This run uses the ASAP7 PDK with modified .lib files. The gates' delay, capacitance and power values were changed, so the results differ from those of the original ASAP7. The other PDK files (.lef, .gds, wire RC) are unchanged.

--- src/rtl/fetch_stage.sv ---
// fetch_stage: instruction-fetch (IF) stage of the 5-stage MIPS R2000 pipeline.
//
// This stage owns the program counter and keeps at most one instruction-memory
// request outstanding. It loads the IF/ID register (pc_id, inst_id, valid_id)
// that decode reads. It also applies decode's stall and redirect requests, and
// raises flush_id to squash the wrong-path instruction.
//
// Ports:
//   clk, rst           clock (rising edge); asynchronous active-high reset
//   hold_pc, hold_if   stall requests from the decode hazard unit
//   br, pc_branch      taken branch/jump from decode and its target
//   imem_req/addr      memory request; held stable until imem_ready
//   imem_rdata/ready   memory response; ready may arrive in the request cycle
//   pc_id, inst_id     IF/ID register: fetch address + 4, instruction word
//   valid_id           IF/ID holds a real instruction (0 = bubble)
//   flush_id           one-cycle squash pulse, the cycle after br
//
// Build option: define IF_DELAY_SLOT_EN for architectural branch-delay-slot
// behaviour. In that mode the instruction in flight when br resolves is
// delivered instead of squashed. Without it, wrong-path fetches are squashed.

module fetch_stage #(
    parameter logic [31:0] RESET_PC = 32'h0000_0000,
    parameter logic [31:0] NOP_WORD = 32'h0000_0000
) (
    input  logic        clk,
    input  logic        rst,
    input  logic        hold_pc,
    input  logic        hold_if,
    input  logic        br,
    input  logic [31:0] pc_branch,
    output logic        imem_req,
    output logic [31:0] imem_addr,
    input  logic [31:0] imem_rdata,
    input  logic        imem_ready,
    output logic [31:0] pc_id,
    output logic [31:0] inst_id,
    output logic        valid_id,
    output logic        flush_id
);

`ifdef IF_DELAY_SLOT_EN
    localparam logic DELAY_SLOT = 1'b1;
`else
    localparam logic DELAY_SLOT = 1'b0;
`endif

    localparam logic [31:0] ALIGN_MASK = 32'hFFFF_FFFC;

    typedef enum logic [1:0] {
        IDLE    = 2'd0,
        REQ     = 2'd1,
        DISCARD = 2'd2
    } state_t;

    state_t      state_q, state_d;
    logic [31:0] pc_q, pc_d;
    logic [31:0] redir_q, redir_d;
    logic [31:0] pc_id_q, pc_id_d;
    logic [31:0] inst_id_q, inst_id_d;
    logic        valid_id_q, valid_id_d;
    logic        flush_id_q, flush_id_d;

    logic [31:0] pc_plus4;
    logic [31:0] br_target;
    logic        load_fetch;
    logic        load_bubble;

    assign pc_plus4  = pc_q + 32'd4;  // wraps modulo 2^32
    assign br_target = pc_branch & ALIGN_MASK;

    always_comb begin
        state_d     = state_q;
        pc_d        = pc_q;
        redir_d     = redir_q;
        pc_id_d     = pc_id_q;
        inst_id_d   = inst_id_q;
        valid_id_d  = valid_id_q;
        flush_id_d  = 1'b0;
        load_fetch  = 1'b0;
        load_bubble = 1'b0;

        case (state_q)
            IDLE: begin
                state_d     = REQ;
                load_bubble = !hold_if;
                if (br) begin
                    pc_d       = br_target;
                    flush_id_d = !DELAY_SLOT;
                end
            end

            REQ: begin
                if (br) begin
                    flush_id_d = !DELAY_SLOT;
                    if (imem_ready) begin
                        pc_d        = br_target;
                        load_fetch  = DELAY_SLOT;
                        load_bubble = !DELAY_SLOT;
                    end else begin
                        // The request cannot be withdrawn. Park the target
                        // until the stale response has drained.
                        redir_d     = br_target;
                        state_d     = DISCARD;
                        load_bubble = DELAY_SLOT ? !hold_if : 1'b1;
                    end
                end else if (hold_pc || hold_if) begin
                    // Either stall freezes the PC and drops the returned
                    // word. The same address is then fetched again.
                    load_bubble = !hold_if;
                end else if (imem_ready) begin
                    pc_d       = pc_plus4;
                    load_fetch = 1'b1;
                end else begin
                    load_bubble = 1'b1;
                end
            end

            DISCARD: begin
                // The newest redirect target always replaces the parked one.
                if (br) begin
                    redir_d    = br_target;
                    flush_id_d = !DELAY_SLOT;
                end
                // A delay-slot response must not be lost to a stall, so
                // completion waits until any hold is released.
                if (imem_ready && !(DELAY_SLOT && (hold_pc || hold_if))) begin
                    pc_d       = br ? br_target : redir_q;
                    state_d    = REQ;
                    load_fetch = DELAY_SLOT;
                end
                load_bubble = !load_fetch && !hold_if;
            end

            default: begin
                state_d = IDLE;
            end
        endcase

        if (load_fetch) begin
            pc_id_d    = pc_plus4;
            inst_id_d  = imem_rdata;
            valid_id_d = 1'b1;
        end else if (load_bubble) begin
            inst_id_d  = NOP_WORD;
            valid_id_d = 1'b0;
        end
    end

    always_ff @(posedge clk or posedge rst) begin
        if (rst) begin
            state_q    <= IDLE;
            pc_q       <= RESET_PC & ALIGN_MASK;
            redir_q    <= '0;
            pc_id_q    <= '0;
            inst_id_q  <= NOP_WORD;
            valid_id_q <= 1'b0;
            flush_id_q <= 1'b0;
        end else begin
            state_q    <= state_d;
            pc_q       <= pc_d;
            redir_q    <= redir_d;
            pc_id_q    <= pc_id_d;
            inst_id_q  <= inst_id_d;
            valid_id_q <= valid_id_d;
            flush_id_q <= flush_id_d;
        end
    end

    assign imem_req  = (state_q != IDLE);
    assign imem_addr = pc_q;
    assign pc_id     = pc_id_q;
    assign inst_id   = inst_id_q;
    assign valid_id  = valid_id_q;
    assign flush_id  = flush_id_q;

endmodule

--- config.mk ---
export PLATFORM = asap7
export DESIGN_NAME = fetch_stage
export DESIGN_NICKNAME = d
export VERILOG_FILES = /design/src/rtl/fetch_stage.sv
export SDC_FILE = /design/constraint.sdc
export NUM_CORES = 1
export LEC_CHECK = 0
export ABC_AREA = 0
export BUFFER_PORTS_ARGS = -buffer_cell BUFx3_ASAP7_75t_R
export CORE_ASPECT_RATIO = 1.5
export CORE_MARGIN = 1
export CORE_UTILIZATION = 58
export CORNER = WC
export CTS_BUF_LIST = BUFx4_ASAP7_75t_R
export CTS_CLUSTER_DIAMETER = 10
export CTS_CLUSTER_SIZE = 40
export DETAILED_ROUTE_END_ITERATION = 6
export PLACE_DENSITY = 0.84
export SKIP_LAST_GASP = 1
export SLEW_MARGIN = 20
export SYNTH_ARGS = -nofsm -noshare
export SYNTH_HDL_FRONTEND = slang
export SYNTH_SLANG_ARGS = --single-unit
export WC_NLDM_LIB_FILES = /design/modified/asap7sc7p5t_AO_RVT_SS_nldm_211120.lib /design/modified/asap7sc7p5t_INVBUF_RVT_SS_nldm_220122.lib /design/modified/asap7sc7p5t_OA_RVT_SS_nldm_211120.lib /design/modified/asap7sc7p5t_SIMPLE_RVT_SS_nldm_211120.lib /design/modified/asap7sc7p5t_SEQ_RVT_SS_nldm_220123.lib
--- constraint.sdc ---
# times in ps, capacitances in fF
create_clock -name clk -period 530 [get_ports clk]
set_input_delay 26.5 -clock clk [delete_from_list [all_inputs] [get_ports clk]]
set_output_delay 26.5 -clock clk [all_outputs]
set_load 1 [all_outputs]
--- asap7_excerpts/config.mk ---
# Excerpt of asap7/config.mk
# A value set with ?= is a default, which the design's own settings replace.
export DONT_USE_CELLS          = *x1p*_ASAP7* *xp*_ASAP7*
export DONT_USE_CELLS          += SDF* ICG*
export IO_PLACER_H             ?= M4
export IO_PLACER_V             ?= M5
export PLACE_DENSITY ?= 0.60
export MIN_ROUTING_LAYER       ?= M2
export MIN_CLK_ROUTING_LAYER   ?= M4
export MAX_ROUTING_LAYER       ?= M7
--- asap7_excerpts/tech.lef ---
# Excerpt of asap7/lef/asap7_tech_1x_201209.lef
LAYER M2
  TYPE ROUTING ;
  DIRECTION HORIZONTAL ;
  WIDTH 0.018 ;
  PITCH 0.045 0.036 ;
END M2
LAYER M3
  TYPE ROUTING ;
  DIRECTION VERTICAL ;
  PITCH 0.036 ;
  WIDTH 0.018 ;
END M3
LAYER M4
  TYPE ROUTING ;
  DIRECTION HORIZONTAL ;
  PITCH 0.048 ;
  WIDTH 0.024 ;
END M4
LAYER M5
  TYPE ROUTING ;
  DIRECTION VERTICAL ;
  PITCH 0.048 ;
  WIDTH 0.024 ;
END M5
LAYER M6
  TYPE ROUTING ;
  DIRECTION HORIZONTAL ;
  PITCH 0.064 ;
  WIDTH 0.032 ;
END M6
LAYER M7
  TYPE ROUTING ;
  DIRECTION VERTICAL ;
  PITCH 0.064 ;
  WIDTH 0.032 ;
  TYPE ROUTING ;
  DIRECTION VERTICAL ;
END M7
# Excerpt of asap7/lef/asap7sc7p5t_28_R_1x_220121a.lef
SITE asap7sc7p5t
  CLASS CORE ;
  SIZE 0.054 BY 0.270 ;
END asap7sc7p5t
--- asap7_excerpts/setRC.tcl ---
# Excerpt of asap7/setRC.tcl
# kohm/um and fF/um, for estimates until the routed wires are extracted.
set_layer_rc -layer M2 -resistance 4.62311E-02 -capacitance 1.84542E-01
set_layer_rc -layer M3 -resistance 3.63251E-02 -capacitance 1.53955E-01
set_layer_rc -layer M4 -resistance 2.03083E-02 -capacitance 1.89434E-01
set_layer_rc -layer M5 -resistance 1.93005E-02 -capacitance 1.71593E-01
set_layer_rc -layer M6 -resistance 1.18619E-02 -capacitance 1.76146E-01
set_layer_rc -layer M7 -resistance 1.25311E-02 -capacitance 1.47030E-01
set_wire_rc -signal -resistance 3.23151E-02 -capacitance 1.73323E-01
set_wire_rc -clock -resistance 5.13971E-02 -capacitance 1.44549E-01
--- asap7_excerpts/modified/cells.lib ---
/* Modified .lib (not the original ASAP7 values) */
/* Excerpt of the modified library that the flow read. Cells: for some kinds of gate, the type with
   the most total area after synthesis of run 1. It also covers part of the worst setup path after
   synthesis of run 1. Delay tables are given for some arcs of that path, cut to the rows and
   columns near its slews and loads. Where several tables fit an arc's edges, the slowest sets its
   delay; tables that set no delay on this path are left out. Further tables are examples, with
   their first few index points only. All files have the units and conditions of the first. Other
   cells, attributes and tables are omitted. */
/* /design/modified/asap7sc7p5t_AO_RVT_SS_nldm_211120.lib (modified) */
library (asap7sc7p5t_AO_RVT_SS_nldm_211120) {
  delay_model : table_lookup;
  capacitive_load_unit (1,ff);
  leakage_power_unit : "1pW";
  time_unit : "1ps";
  voltage_unit : "1V";
  nom_voltage : 0.63;
  lu_table_template (delay_template_7x7_x1) {
    variable_1 : input_net_transition;
    variable_2 : total_output_net_capacitance;
  }
  power_lut_template (power_template_7x7_x1) {
    variable_1 : input_transition_time;
    variable_2 : total_output_net_capacitance;
  }
  cell (AO21x1_ASAP7_75t_R) {
    area : 0.08748;
    leakage_power () {
      value : 1627.48;
    }
    pin (Y) {
      direction : output;
      function : "(A1 * A2) + (B)";
      timing () {
        related_pin : "A1";
        timing_sense : positive_unate;
        timing_type : combinational;
        cell_rise (delay_template_7x7_x1) {
          index_1 ("5, 10");
          index_2 ("0.72, 1.44, 2.88");
          values ( \
            "13.9823, 16.9577, 22.4394", \
            "14.6978, 17.675, 23.1559" \
          );
        }
      }
      internal_power () {
        related_pin : "B";
        when : "(!A1 * !A2)";
        rise_power (power_template_7x7_x1) {
          index_1 ("5, 10, 20");
          index_2 ("0.72, 1.44");
          values ( \
            "0.073485, 0.0758956", \
            "0.0713564, 0.0738603", \
            "0.0674427, 0.0696582" \
          );
        }
      }
    }
    pin (A1) {
      direction : input;
      capacitance : 0.43733;
    }
    pin (A2) {
      direction : input;
      capacitance : 0.449014;
    }
    pin (B) {
      direction : input;
      capacitance : 0.44977;
    }
  }
}
/* /design/modified/asap7sc7p5t_INVBUF_RVT_SS_nldm_220122.lib (modified) */
library (asap7sc7p5t_INVBUF_RVT_SS_nldm_211120) {
  lu_table_template (delay_template_7x7_x1) {
    variable_1 : input_net_transition;
    variable_2 : total_output_net_capacitance;
  }
  power_lut_template (power_template_7x7_x1) {
    variable_1 : input_transition_time;
    variable_2 : total_output_net_capacitance;
  }
  cell (BUFx2_ASAP7_75t_R) {
    area : 0.0729;
    leakage_power () {
      value : 2055.63;
    }
    pin (Y) {
      direction : output;
      function : "A";
      internal_power () {
        related_pin : "A";
        rise_power (power_template_7x7_x1) {
          index_1 ("5, 10");
          index_2 ("1.44, 2.88, 5.76");
          values ( \
            "0.0985925, 0.103083, 0.106597", \
            "0.0972295, 0.10157, 0.105121" \
          );
        }
      }
    }
    pin (A) {
      direction : input;
      capacitance : 0.41533;
    }
  }
  cell (BUFx3_ASAP7_75t_R) {
    area : 0.08748;
    pin (Y) {
      direction : output;
      function : "A";
      timing () {
        related_pin : "A";
        timing_sense : positive_unate;
        timing_type : combinational;
        cell_fall (delay_template_7x7_x1) {
          index_1 ("10, 20");
          index_2 ("2.88, 5.76, 11.52");
          values ( \
            "26.2403, 31.2037, 39.9971", \
            "29.4591, 34.4348, 43.2354" \
          );
        }
      }
    }
    pin (A) {
      direction : input;
      capacitance : 0.48192;
    }
  }
  cell (INVx1_ASAP7_75t_R) {
    area : 0.04374;
    leakage_power () {
      value : 777.874;
    }
    pin (Y) {
      direction : output;
      function : "!A";
      timing () {
        related_pin : "A";
        timing_sense : negative_unate;
        timing_type : combinational;
        cell_rise (delay_template_7x7_x1) {
          index_1 ("5, 10, 20");
          index_2 ("0.72, 1.44");
          values ( \
            "8.54499, 12.576", \
            "10.0667, 14.1256", \
            "13.0806, 17.2248" \
          );
        }
      }
    }
    pin (A) {
      direction : input;
      capacitance : 0.486163;
    }
  }
}
/* /design/modified/asap7sc7p5t_OA_RVT_SS_nldm_211120.lib (modified) */
library (asap7sc7p5t_OA_RVT_SS_nldm_211120) {
  lu_table_template (delay_template_7x7_x1) {
    variable_1 : input_net_transition;
    variable_2 : total_output_net_capacitance;
  }
  cell (OA211x2_ASAP7_75t_R) {
    area : 0.11664;
    pin (Y) {
      direction : output;
      function : "(A1 * B * C) + (A2 * B * C)";
      timing () {
        related_pin : "B";
        timing_sense : positive_unate;
        timing_type : combinational;
        when : "(A1 * A2 * C)";
        cell_fall (delay_template_7x7_x1) {
          index_1 ("10, 20");
          index_2 ("1.44, 2.88");
          values ( \
            "40.7767, 45.4457", \
            "43.1786, 47.8456" \
          );
        }
      }
    }
    pin (A1) {
      direction : input;
      capacitance : 0.37559;
    }
    pin (A2) {
      direction : input;
      capacitance : 0.399564;
    }
    pin (B) {
      direction : input;
      capacitance : 0.302902;
    }
    pin (C) {
      direction : input;
      capacitance : 0.311379;
    }
  }
  cell (OA21x2_ASAP7_75t_R) {
    area : 0.10206;
    leakage_power () {
      value : 2021.5;
    }
    pin (Y) {
      direction : output;
      function : "(A1 * B) + (A2 * B)";
    }
    pin (A1) {
      direction : input;
      capacitance : 0.425794;
    }
    pin (A2) {
      direction : input;
      capacitance : 0.450627;
    }
    pin (B) {
      direction : input;
      capacitance : 0.441235;
    }
  }
  cell (OAI22x1_ASAP7_75t_R) {
    area : 0.1458;
    pin (Y) {
      direction : output;
      function : "(!A1 * !A2) + (!B1 * !B2)";
      timing () {
        related_pin : "B1";
        timing_sense : negative_unate;
        timing_type : combinational;
        when : "(A1 * A2 * !B2)";
        cell_rise (delay_template_7x7_x1) {
          index_1 ("5, 10, 20");
          index_2 ("0.72, 1.44");
          values ( \
            "13.1602, 16.6196", \
            "14.1626, 17.6353", \
            "16.0637, 19.5348" \
          );
        }
      }
    }
    pin (A1) {
      direction : input;
      capacitance : 0.81869;
    }
    pin (A2) {
      direction : input;
      capacitance : 0.933576;
    }
    pin (B1) {
      direction : input;
      capacitance : 0.747144;
    }
    pin (B2) {
      direction : input;
      capacitance : 0.86193;
    }
  }
}
/* /design/modified/asap7sc7p5t_SIMPLE_RVT_SS_nldm_211120.lib (modified) */
library (asap7sc7p5t_SIMPLE_RVT_SS_nldm_211120) {
  lu_table_template (delay_template_7x7_x1) {
    variable_1 : input_net_transition;
    variable_2 : total_output_net_capacitance;
  }
  cell (AND3x1_ASAP7_75t_R) {
    area : 0.08748;
    leakage_power () {
      value : 2020.45;
    }
    pin (Y) {
      direction : output;
      function : "(A * B * C)";
      timing () {
        related_pin : "A";
        timing_sense : positive_unate;
        timing_type : combinational;
        cell_rise (delay_template_7x7_x1) {
          index_1 ("5, 10, 20");
          index_2 ("0.72, 1.44");
          values ( \
            "27.1849, 32.1303", \
            "28.2111, 33.1272", \
            "30.5632, 35.4939" \
          );
        }
      }
    }
    pin (A) {
      direction : input;
      capacitance : 0.367608;
    }
    pin (B) {
      direction : input;
      capacitance : 0.342459;
    }
    pin (C) {
      direction : input;
      capacitance : 0.34193;
    }
  }
  cell (NAND2x1_ASAP7_75t_R) {
    area : 0.08748;
    leakage_power () {
      value : 887.313;
    }
    pin (Y) {
      direction : output;
      function : "(!A) + (!B)";
      timing () {
        related_pin : "A";
        timing_sense : negative_unate;
        timing_type : combinational;
        cell_rise (delay_template_7x7_x1) {
          index_1 ("5, 10");
          index_2 ("0.72, 1.44");
          values ( \
            "9.81253, 12.9239", \
            "10.8904, 14.0285" \
          );
        }
      }
    }
    pin (A) {
      direction : input;
      capacitance : 0.878654;
    }
    pin (B) {
      direction : input;
      capacitance : 0.878222;
    }
  }
  cell (NOR2x1_ASAP7_75t_R) {
    area : 0.08748;
    leakage_power () {
      value : 973.822;
    }
    pin (Y) {
      direction : output;
      function : "(!A * !B)";
      timing () {
        related_pin : "A";
        timing_sense : negative_unate;
        timing_type : combinational;
        cell_rise (delay_template_7x7_x1) {
          index_1 ("5, 10, 20");
          index_2 ("0.72, 1.44, 2.88");
          values ( \
            "13.6658, 18.2229, 27.2376", \
            "15.2653, 19.8562, 28.9079", \
            "18.0342, 22.6594, 31.7662" \
          );
        }
      }
    }
    pin (A) {
      direction : input;
      capacitance : 0.648741;
    }
    pin (B) {
      direction : input;
      capacitance : 0.659401;
    }
  }
  cell (OR3x1_ASAP7_75t_R) {
    area : 0.08748;
    leakage_power () {
      value : 1129.64;
    }
    pin (Y) {
      direction : output;
      function : "(A) + (B) + (C)";
    }
    pin (A) {
      direction : input;
      capacitance : 0.516228;
    }
    pin (B) {
      direction : input;
      capacitance : 0.480249;
    }
    pin (C) {
      direction : input;
      capacitance : 0.480739;
    }
  }
  cell (OR4x1_ASAP7_75t_R) {
    area : 0.10206;
    pin (Y) {
      direction : output;
      function : "(A) + (B) + (C) + (D)";
      timing () {
        related_pin : "A";
        timing_sense : positive_unate;
        timing_type : combinational;
        cell_fall (delay_template_7x7_x1) {
          index_1 ("40, 80, 160");
          index_2 ("1.44, 2.88, 5.76");
          values ( \
            "42.567, 49.3249, 60.5291", \
            "49.3865, 56.2523, 67.4851", \
            "58.9331, 66.0182, 77.6396" \
          );
        }
      }
    }
    pin (A) {
      direction : input;
      capacitance : 0.520749;
    }
    pin (B) {
      direction : input;
      capacitance : 0.479287;
    }
    pin (C) {
      direction : input;
      capacitance : 0.475502;
    }
    pin (D) {
      direction : input;
      capacitance : 0.493449;
    }
  }
  cell (TIEHIx1_ASAP7_75t_R) {
    area : 0.04374;
    leakage_power () {
      value : 1.07209;
    }
    pin (H) {
      direction : output;
      function : "1";
    }
  }
  cell (XNOR2x2_ASAP7_75t_R) {
    area : 0.16038;
    leakage_power () {
      value : 3017.56;
    }
    pin (Y) {
      direction : output;
      function : "(A * B) + (!A * !B)";
      timing () {
        related_pin : "A";
        timing_sense : positive_unate;
        timing_type : combinational;
        when : "B";
        cell_rise (delay_template_7x7_x1) {
          index_1 ("5, 10");
          index_2 ("1.44, 2.88, 5.76");
          values ( \
            "19.6578, 23.2857, 29.554", \
            "20.4736, 24.1027, 30.3717" \
          );
        }
      }
    }
    pin (A) {
      direction : input;
      capacitance : 0.667621;
    }
    pin (B) {
      direction : input;
      capacitance : 0.635505;
    }
  }
}
/* /design/modified/asap7sc7p5t_SEQ_RVT_SS_nldm_220123.lib (modified) */
library (asap7sc7p5t_SEQ_RVT_SS_nldm_220123) {
  lu_table_template (delay_template_7x7) {
    variable_1 : input_net_transition;
    variable_2 : total_output_net_capacitance;
  }
  power_lut_template (passive_power_template_7x1) {
    variable_1 : input_transition_time;
  }
  cell (DFFASRHQNx1_ASAP7_75t_R) {
    area : 0.37908;
    leakage_power () {
      value : 3804.17;
    }
    pin (QN) {
      direction : output;
      function : "IQN";
      timing () {
        related_pin : "CLK";
        timing_sense : non_unate;
        timing_type : rising_edge;
        cell_fall (delay_template_7x7) {
          index_1 ("5, 10, 20");
          index_2 ("1.44, 2.88, 5.76");
          values ( \
            "92.3894, 107.011, 128.177", \
            "94.2981, 108.922, 130.075", \
            "98.0866, 112.716, 133.877" \
          );
        }
      }
    }
    pin (CLK) {
      direction : input;
      capacitance : 0.386244;
      internal_power () {
        when : "(!D * !RESETN * !SETN * !QN)";
        rise_power (passive_power_template_7x1) {
          index_1 ("5, 10");
          values ( \
            "0.148588, 0.147487" \
          );
        }
      }
    }
    pin (D) {
      direction : input;
      capacitance : 0.469752;
    }
    pin (RESETN) {
      direction : input;
      capacitance : 0.626582;
    }
    pin (SETN) {
      direction : input;
      capacitance : 0.913505;
    }
    ff (IQN,IQNN) {
      clear : "!SETN";
      clocked_on : "CLK";
      next_state : "!D";
      preset : "!RESETN";
    }
  }
}
Results with the modified .lib:
======== Cells and area after synthesis of run 1, for the excerpt's cell types ========
instances and area
  library cell                   number  area of all instances (um2)
  DFFASRHQNx1                    132     50.039
  BUFx2                          104     7.582
  AO21x1                         71      6.211
  INVx1                          132     5.774
  NOR2x1                         44      3.849
  OA21x2                         35      3.572
  OR3x1                          35      3.062
  NAND2x1                        30      2.624
  AND3x1                         24      2.100
  OA211x2                        18      2.100
  OAI22x1                        12      1.750
  OR4x1                          13      1.327
  XNOR2x2                        8       1.283
  BUFx3                          3       0.262
  TIEHIx1                        1       0.044
  types not in the excerpt (22)  158     19.158
  all cells                      820     110.735

======== Cell delays on the worst setup path before layout of run 1 ========
Ideal clock, no wire load.
launch
  path type ............................... register to register
  launch clock arrival .................... 0.0 ps
arcs
  library cell  arc        transitions   input transition (ps)  output load (fF)  cell delay (ps)
  DFFASRHQNx1   CLK to QN  rise to fall  0.0                    3.38              108.7
  OR4x1         A to Y     fall to fall  66.7                   2.53              52.3
  OR3x1         A to Y     fall to fall  27.8                   1.00              31.8
  BUFx3         A to Y     fall to fall  14.5                   5.23              31.8
  BUFx2         A to Y     fall to fall  21.8                   6.31              41.8
  OR4x1         C to Y     fall to fall  33.6                   0.30              38.4
  OA211x2       B to Y     fall to fall  12.0                   0.75              39.0
  OAI22x1       B1 to Y    fall to rise  15.7                   0.47              14.0
end of the path
  data arrival time ....................... 358.0 ps
  required time ........................... 491.4 ps
  slack ................................... 133.4 ps

Results with the modified .lib:
==> results.json, run 1 <==
{
  "max_freq_mhz": 2290,
  "drive_above_1_share_pct": 41.8,
  "grt_pass1_vias": 8763,
  "diodes": 0,
  "synth_seq_area_share_pct": 45.2,
  "outcome": "finished clean",
  "hold_path.class": "in -> reg",
  "layoutNonFillerInstCount": 1373,
  "fin_total_pwr_uw": 639,
  "path_cells": "INVx1, AND2x2, OA21x2, BUFx3, AO21x1, BUFx2",
  "nets": 1308,
  "coreArea_um2": 188,
  "cp_max_fo": 26,
  "grt_pass1_wl_mm": 4.43,
  "clockBufferDepth": 2,
  "netlist.area_leader.share_pct": 45.2,
  "ctsHtreeMaxLevel": 4,
  "wl_mm": 2.77,
  "dr.pass1.iters": 3,
  "maxCapViolations": 0,
  "globalplace.congestion": 0.558,
  "cp_slowest_cell": "DFFASRHQNx1",
  "final_area_um2": 145,
  "syn_area_um2": 111,
  "drt_iter0_markers": 259,
  "pin_count": 169,
  "drc": 0,
  "finalSetupViolCount": 0,
  "portBuffers": 166,
  "critPathKind": "reg -> reg",
  "num_rows": 62,
  "via_per_inst": 6.85,
  "place_ws_ps": 112,
  "setup_tns_ps": 0,
  "end_kind": "flop",
  "cp-startpoint": "state_q[1]",
  "ys.flop_type": "DFFASRHQNx1",
  "dieArea_um2": 251,
  "switching_share_pct": 41.1,
  "grt.overflow.total": 0,
  "area_delta_synth_final_pct": 31.2,
  "dp_hpwl_mm": 1.73,
  "place_area_um2": 128,
  "p_seq_share_pct": 37.1,
  "setup_ws_ps": 92.5,
  "ant_nets": 0,
  "cts_tree": "built",
  "relSlewSlack_pct": 28.3,
  "die_h_um": 18.9,
  "crit_buf_inv": 3,
  "wl_per_cell_um": 2.02,
  "synth_warnings": 1,
  "syn_avg_cell_area_um2": 0.135,
  "comb_power_share_pct": 44.4,
  "die_x_um": 13.3,
  "slew_violations": 0,
  "crit_path_start_kind": "flop",
  "critPathMaxStageDelay_ps": 139,
  "switchingPower_uw": 262,
  "layout_min_cycle_time_ps": 437,
  "cts_made_buffers": 17,
  "clock_sinks": 132,
  "cp.arrival_ps": 499,
  "min-delay-start": "hold_pc",
  "synthTopCellsByCount": "DFFASRHQNx1 (132), INVx1 (132), BUFx2 (104), AO21x1 (71), NOR2x1 (44)",
  "initial_core_util_pct": 58.9,
  "worstReg2RegStart": "state_q[1]",
  "cts-root-buf": "BUFx4",
  "worst_pin_slew_ps": 229,
  "synth-async-reset-ratio_pct": 100,
  "power.density_nw_per_um2": 4400,
  "p_clk_share_pct": 18.5,
  "ys_ff_latch": 132,
  "fillers": 862,
  "clkTransAtPathRegs_ps": 31,
  "worstPathRequired_ps": 592,
  "vias": 9403,
  "p_leak_nw": 1490,
  "ir_drop_uv": 2860,
  "hold_violations": 0,
  "post-place-cells": 1150,
  "cts_resized": 0,
  "ys_top_cells_by_area": "DFFASRHQNx1 (45%), BUFx2 (6.8%), AO21x1 (5.6%), INVx1 (5.2%), AO32x1 (3.7%)",
  "synth_cells": 820,
  "fin_skew_ps": 6.42,
  "synth.largest_area_cell": "DFFASRHQNx1",
  "grt_max_degree": 80,
  "track_usage_pct": 13.6,
  "finalCritPeriodShare_pct": 82.5,
  "cts_setup_buffers": 0,
  "hold_ws_ps": 4.49,
  "crit_family": "flip-flops",
  "p_int_uw": 375,
  "final_core_util_pct": 77.3,
  "clk_latency_ps": 93,
  "rsz0062_at_grt": "false",
  "yosysUniqueCellTypes": 37
}
==> worst min-delay path, stage by stage <==
cell     delay (ps)
BUFx3            17
NOR2x1           15
AO21x1           19
AOI22x1          31
AOI22x1          13
==> routing by layer <==
| layer | vias to the layer above | track usage (%) | wire length (um) | share of wire [%] |
|---|---|---|---|---|
| M1 | 3462 | - | - | - |
| M2 | 5028 | 28.8 | 825 | 30 |
| M3 | 804 | 30.0 | 1490 | 54 |
| M4 | 109 | 3.50 | 348 | 13 |
| M5 | 0 | 4.06 | 102 | 3.7 |
| M6 | 0 | 0 | 0 | 0 |
| M7 | - | 0 | 0 | 0 |
==> power by group through the flow <==
stage	clock network, mW	logic, mW	registers (mW)
6_report	0.118	0.284	0.237
5_1_grt	0.126	0.300	0.241
4_1_cts	0.119	0.280	0.236
3_5_place_dp	0	0.256	0.239
3_3_place_gp	0	0.254	0.238
2_1_floorplan	0	0.189	0.230
==> registers in the layout, summed over array words and instances, names as in the netlist <==
signal	count
inst_id	32
valid_id	1
imem_addr	32
state_q	2
redir_q	32
pc_id	32
flush_id	1
==> worst paths after layout <==
kind / to / slack, ps / depth (start not counted)
worst max register to register: redir_q[28] / 93 / 6
worst max-delay path: redir_q[28] / 93 / 6
min in group asynchronous: inst_id[2] / 20 / 4
worst min-delay path: imem_addr[9] / 4 / 5
worst min register to register: pc_id[6] / 76 / 1
max in group asynchronous: redir_q[28] / 352 / 5
==> layout by cell type (no fill, tap or decap), types with 3 or more instances in the layout <==
master / instances
INVx5: 3
AO221x1: 8
OA21x2: 35
AND3x1: 24
OAI22x1: 12
AND4x1: 5
AOI22x1: 5
AOI21x1: 14
OA211x2: 18
BUFx4: 17
OR4x1: 13
NAND2x1: 30
INVx3: 6
OR3x1: 35
INVx4: 3
OR2x2: 11
AO22x1: 13
BUFx2: 193
AO21x1: 71
TIEHIx1: 132
XNOR2x2: 8
BUFx6f: 5
OA222x2: 8
DFFASRHQNx1: 132
AO32x1: 35
INVx1: 131
OR2x4: 3
AND2x2: 22
OAI21x1: 14
BUFx3: 179
AOI221x1: 3
NOR2x1: 44
==> kinds of logic after synthesis <==
group / after synthesis / share of synthesized area, %
DFF: 132 / 45.2
other: 1 / 0.0395
and+or+nand+nor: 195 / 16.0
xor gates and xnor gates: 9 / 1.30
AOI/OAI and AO/OA: 242 / 24.9
buffers and inverters: 241 / 12.6
==> what timing repair did <==
action                                 CTS  global route
hold buffers                           189             4
endpoints found under the hold margin  173             4
setup endpoints to repair                0             0
==> layout make-up <==
cell class / instances / area, um^2 / area share, %
timing repair buffer: 377 / 30.5 / 21.0
tap: 124 / 3.62 / 2.49
inverter: 132 / 5.82 / 4.00
clock buffer: 17 / 1.74 / 1.19
tie: 132 / 5.77 / 3.97
multi-input combinational: 446 / 46.7 / 32.2
clock inverter: 13 / 1.09 / 0.753
sequential: 132 / 50.0 / 34.4
Note: power is estimated with default switching activity, not from simulation.
==> inputs of run 2 (changes only) <==
Settings changed: CORE_UTILIZATION 58 to 52, PLACE_DENSITY 0.84 to 0.8.
Clock period 530 ps to 400 ps, I/O delays scaled along.
Results with the modified .lib:
==> run 2 against run 1 <==
Clock power up 36%; first-iteration DRC count increased by 18%; worst hold slack improved by 0.73 ps; global-route usage fell by 1.5 points.
==> results.json, run 2 (synthesis gave the netlist of run 1 again) <==
{
  "cts-root-buf": "BUFx4",
  "final_cell_mix": "BUFx2 (219), BUFx3 (204), DFFASRHQNx1 (132), TIEHIx1 (132), INVx1 (130)",
  "clkTransAtPathRegs_ps": 29,
  "nets": 1364,
  "outcome": "finished clean",
  "ctsHtreeMaxLevel": 4,
  "grt_pass1_wl_mm": 4.31,
  "dr.pass1.iters": 4,
  "finalSetupViolCount": 0,
  "cts_tree": "built",
  "hold_violations": 0,
  "layoutNonFillerInstCount": 1436,
  "cp.arrival_ps": 447,
  "maxCapViolations": 0,
  "vias": 9805,
  "diodes": 0,
  "initial_core_util_pct": 53.1,
  "post-place-cells": 1186,
  "ir_drop_uv": 2080,
  "rsz0062_at_grt": "false",
  "drive_above_1_share_pct": 44.4,
  "crit_buf_inv": 3,
  "wl_mm": 2.83,
  "slew_violations": 0,
  "cts_made_buffers": 17,
  "critPathMaxStageDelay_ps": 100,
  "crit_family": "buffers and inverters",
  "fillers": 939,
  "pin_count": 169,
  "clockBufferDepth": 2,
  "globalplace.congestion": 0.559,
  "relSlewSlack_pct": 46.7,
  "crit_path_start_kind": "flop",
  "num_rows": 65,
  "clock_sinks": 132,
  "grt_pass1_vias": 8711,
  "drt_iter0_markers": 306,
  "critPathKind": "reg -> reg",
  "portBuffers": 166,
  "fin_skew_ps": 6.43,
  "ant_nets": 0,
  "p_leak_nw": 1590,
  "worst_pin_slew_ps": 170,
  "drc": 0,
  "cts_setup_buffers": 0,
  "power.density_nw_per_um2": 5780,
  "path_cells": "BUFx6f, AND2x2, AO21x1, AO32x1, BUFx6f, AO32x1, BUFx2",
  "grt_max_degree": 51,
  "dp_hpwl_mm": 1.84,
  "via_per_inst": 6.83,
  "area_delta_synth_final_pct": 35.8,
  "clk_latency_ps": 92,
  "setup_tns_ps": 0,
  "die_h_um": 19.9,
  "coreArea_um2": 208,
  "track_usage_pct": 12.1,
  "finalCritPeriodShare_pct": 96.6,
  "hold_path.class": "in -> reg",
  "cp_slowest_cell": "DFFASRHQNx1",
  "layout_min_cycle_time_ps": 386,
  "final_common_cell": "BUFx2",
  "wl_per_cell_um": 1.97,
  "die_x_um": 13.9,
  "end_kind": "flop",
  "grt.overflow.total": 0,
  "max_freq_mhz": 2590,
  "worstPathRequired_ps": 461,
  "cp_max_fo": 30,
  "dieArea_um2": 277
}
==> run 2: cell types whose count changed in the layout (fill, tap and decap cells not counted), sizes merged <==
cell,before,now
INV,145,146
BUF,394,450
==> run 2: layout make-up <==
type	instances	area, um^2	area share [%]
clock buffers	17	1.74	1.15
clock inverters	14	1.17	0.776
inverters	132	5.83	3.88
multi-input cells	446	46.7	31.1
flip-flops and latches	132	50.0	33.3
well taps	130	3.79	2.52
tie cells	132	5.77	3.84
repair buffers	433	35.3	23.5
==> run 2: routing by layer <==
layer | global-route usage (%) | vias up | wire, um | part of all wire, %
M7 | 0 | - | 0 | 0
M6 | 0 | 0 | 0 | 0
M5 | 3.37 | 0 | 112 | 4.0
M4 | 3.01 | 116 | 331 | 12
M3 | 26.4 | 864 | 1490 | 53
M2 | 26.0 | 5250 | 893 | 32
M1 | - | 3575 | - | -
==> run 2: stage by stage <==
step           util (%)  worst slack [ps]  total power, mW  hold WS, ps  instance area (um^2)
6_report           72.1              13.7            0.869         5.22                   150
5_1_grt            72.1              3.92            0.905       -0.462                   150
4_1_cts            71.3              7.43            0.861        0.548                   149
3_5_place_dp       63.1              27.2            0.674         38.2                   131
3_3_place_gp       63.1              31.2            0.668         38.4                   131
2_1_floorplan         -              3.43            0.554         17.2                   116
==> run 2: worst paths after layout <==
kind / startpoint / endpoint / slack, ps / cells past startpoint
max in group asynchronous: rst / inst_id[4] / 243 / 6
hold / removal: pc_branch[3] / imem_addr[3] / 5 / 5
setup reg to reg: state_q[1] / inst_id[13] / 14 / 7
setup / recovery: state_q[1] / inst_id[13] / 14 / 7
hold reg to reg: pc_id[18] / pc_id[18] / 74 / 1
min in group asynchronous: rst / imem_addr[22] / 22 / 5
==> run 2: worst reg2reg max path: cells and delay by family, from the launching register on <==
family / cells / stage delay, ps
simple gates: 1 / 31
buf+inv: 3 / 117
flops: 1 / 100
compound gates: 3 / 108
==> run 2: report_power, final <==
| part | internal (mW) | total (mW) | switching [mW] | leakage [nW] |
|---|---|---|---|---|
| sequential | 0.258 | 0.299 | 0.0409 | 284 |
| combinational | 0.203 | 0.410 | 0.205 | 1260 |
| clock | 0.0512 | 0.160 | 0.108 | 50.8 |
| total | 0.513 | 0.869 | 0.354 | 1590 |
==> run 2: what timing repair did <==
action / in CTS / in global routing
setup endpoints to repair: 0 / 10
gates resized for setup: 0 / 1
hold buffers: 196 / 23
hold endpoints to repair: 148 / 24
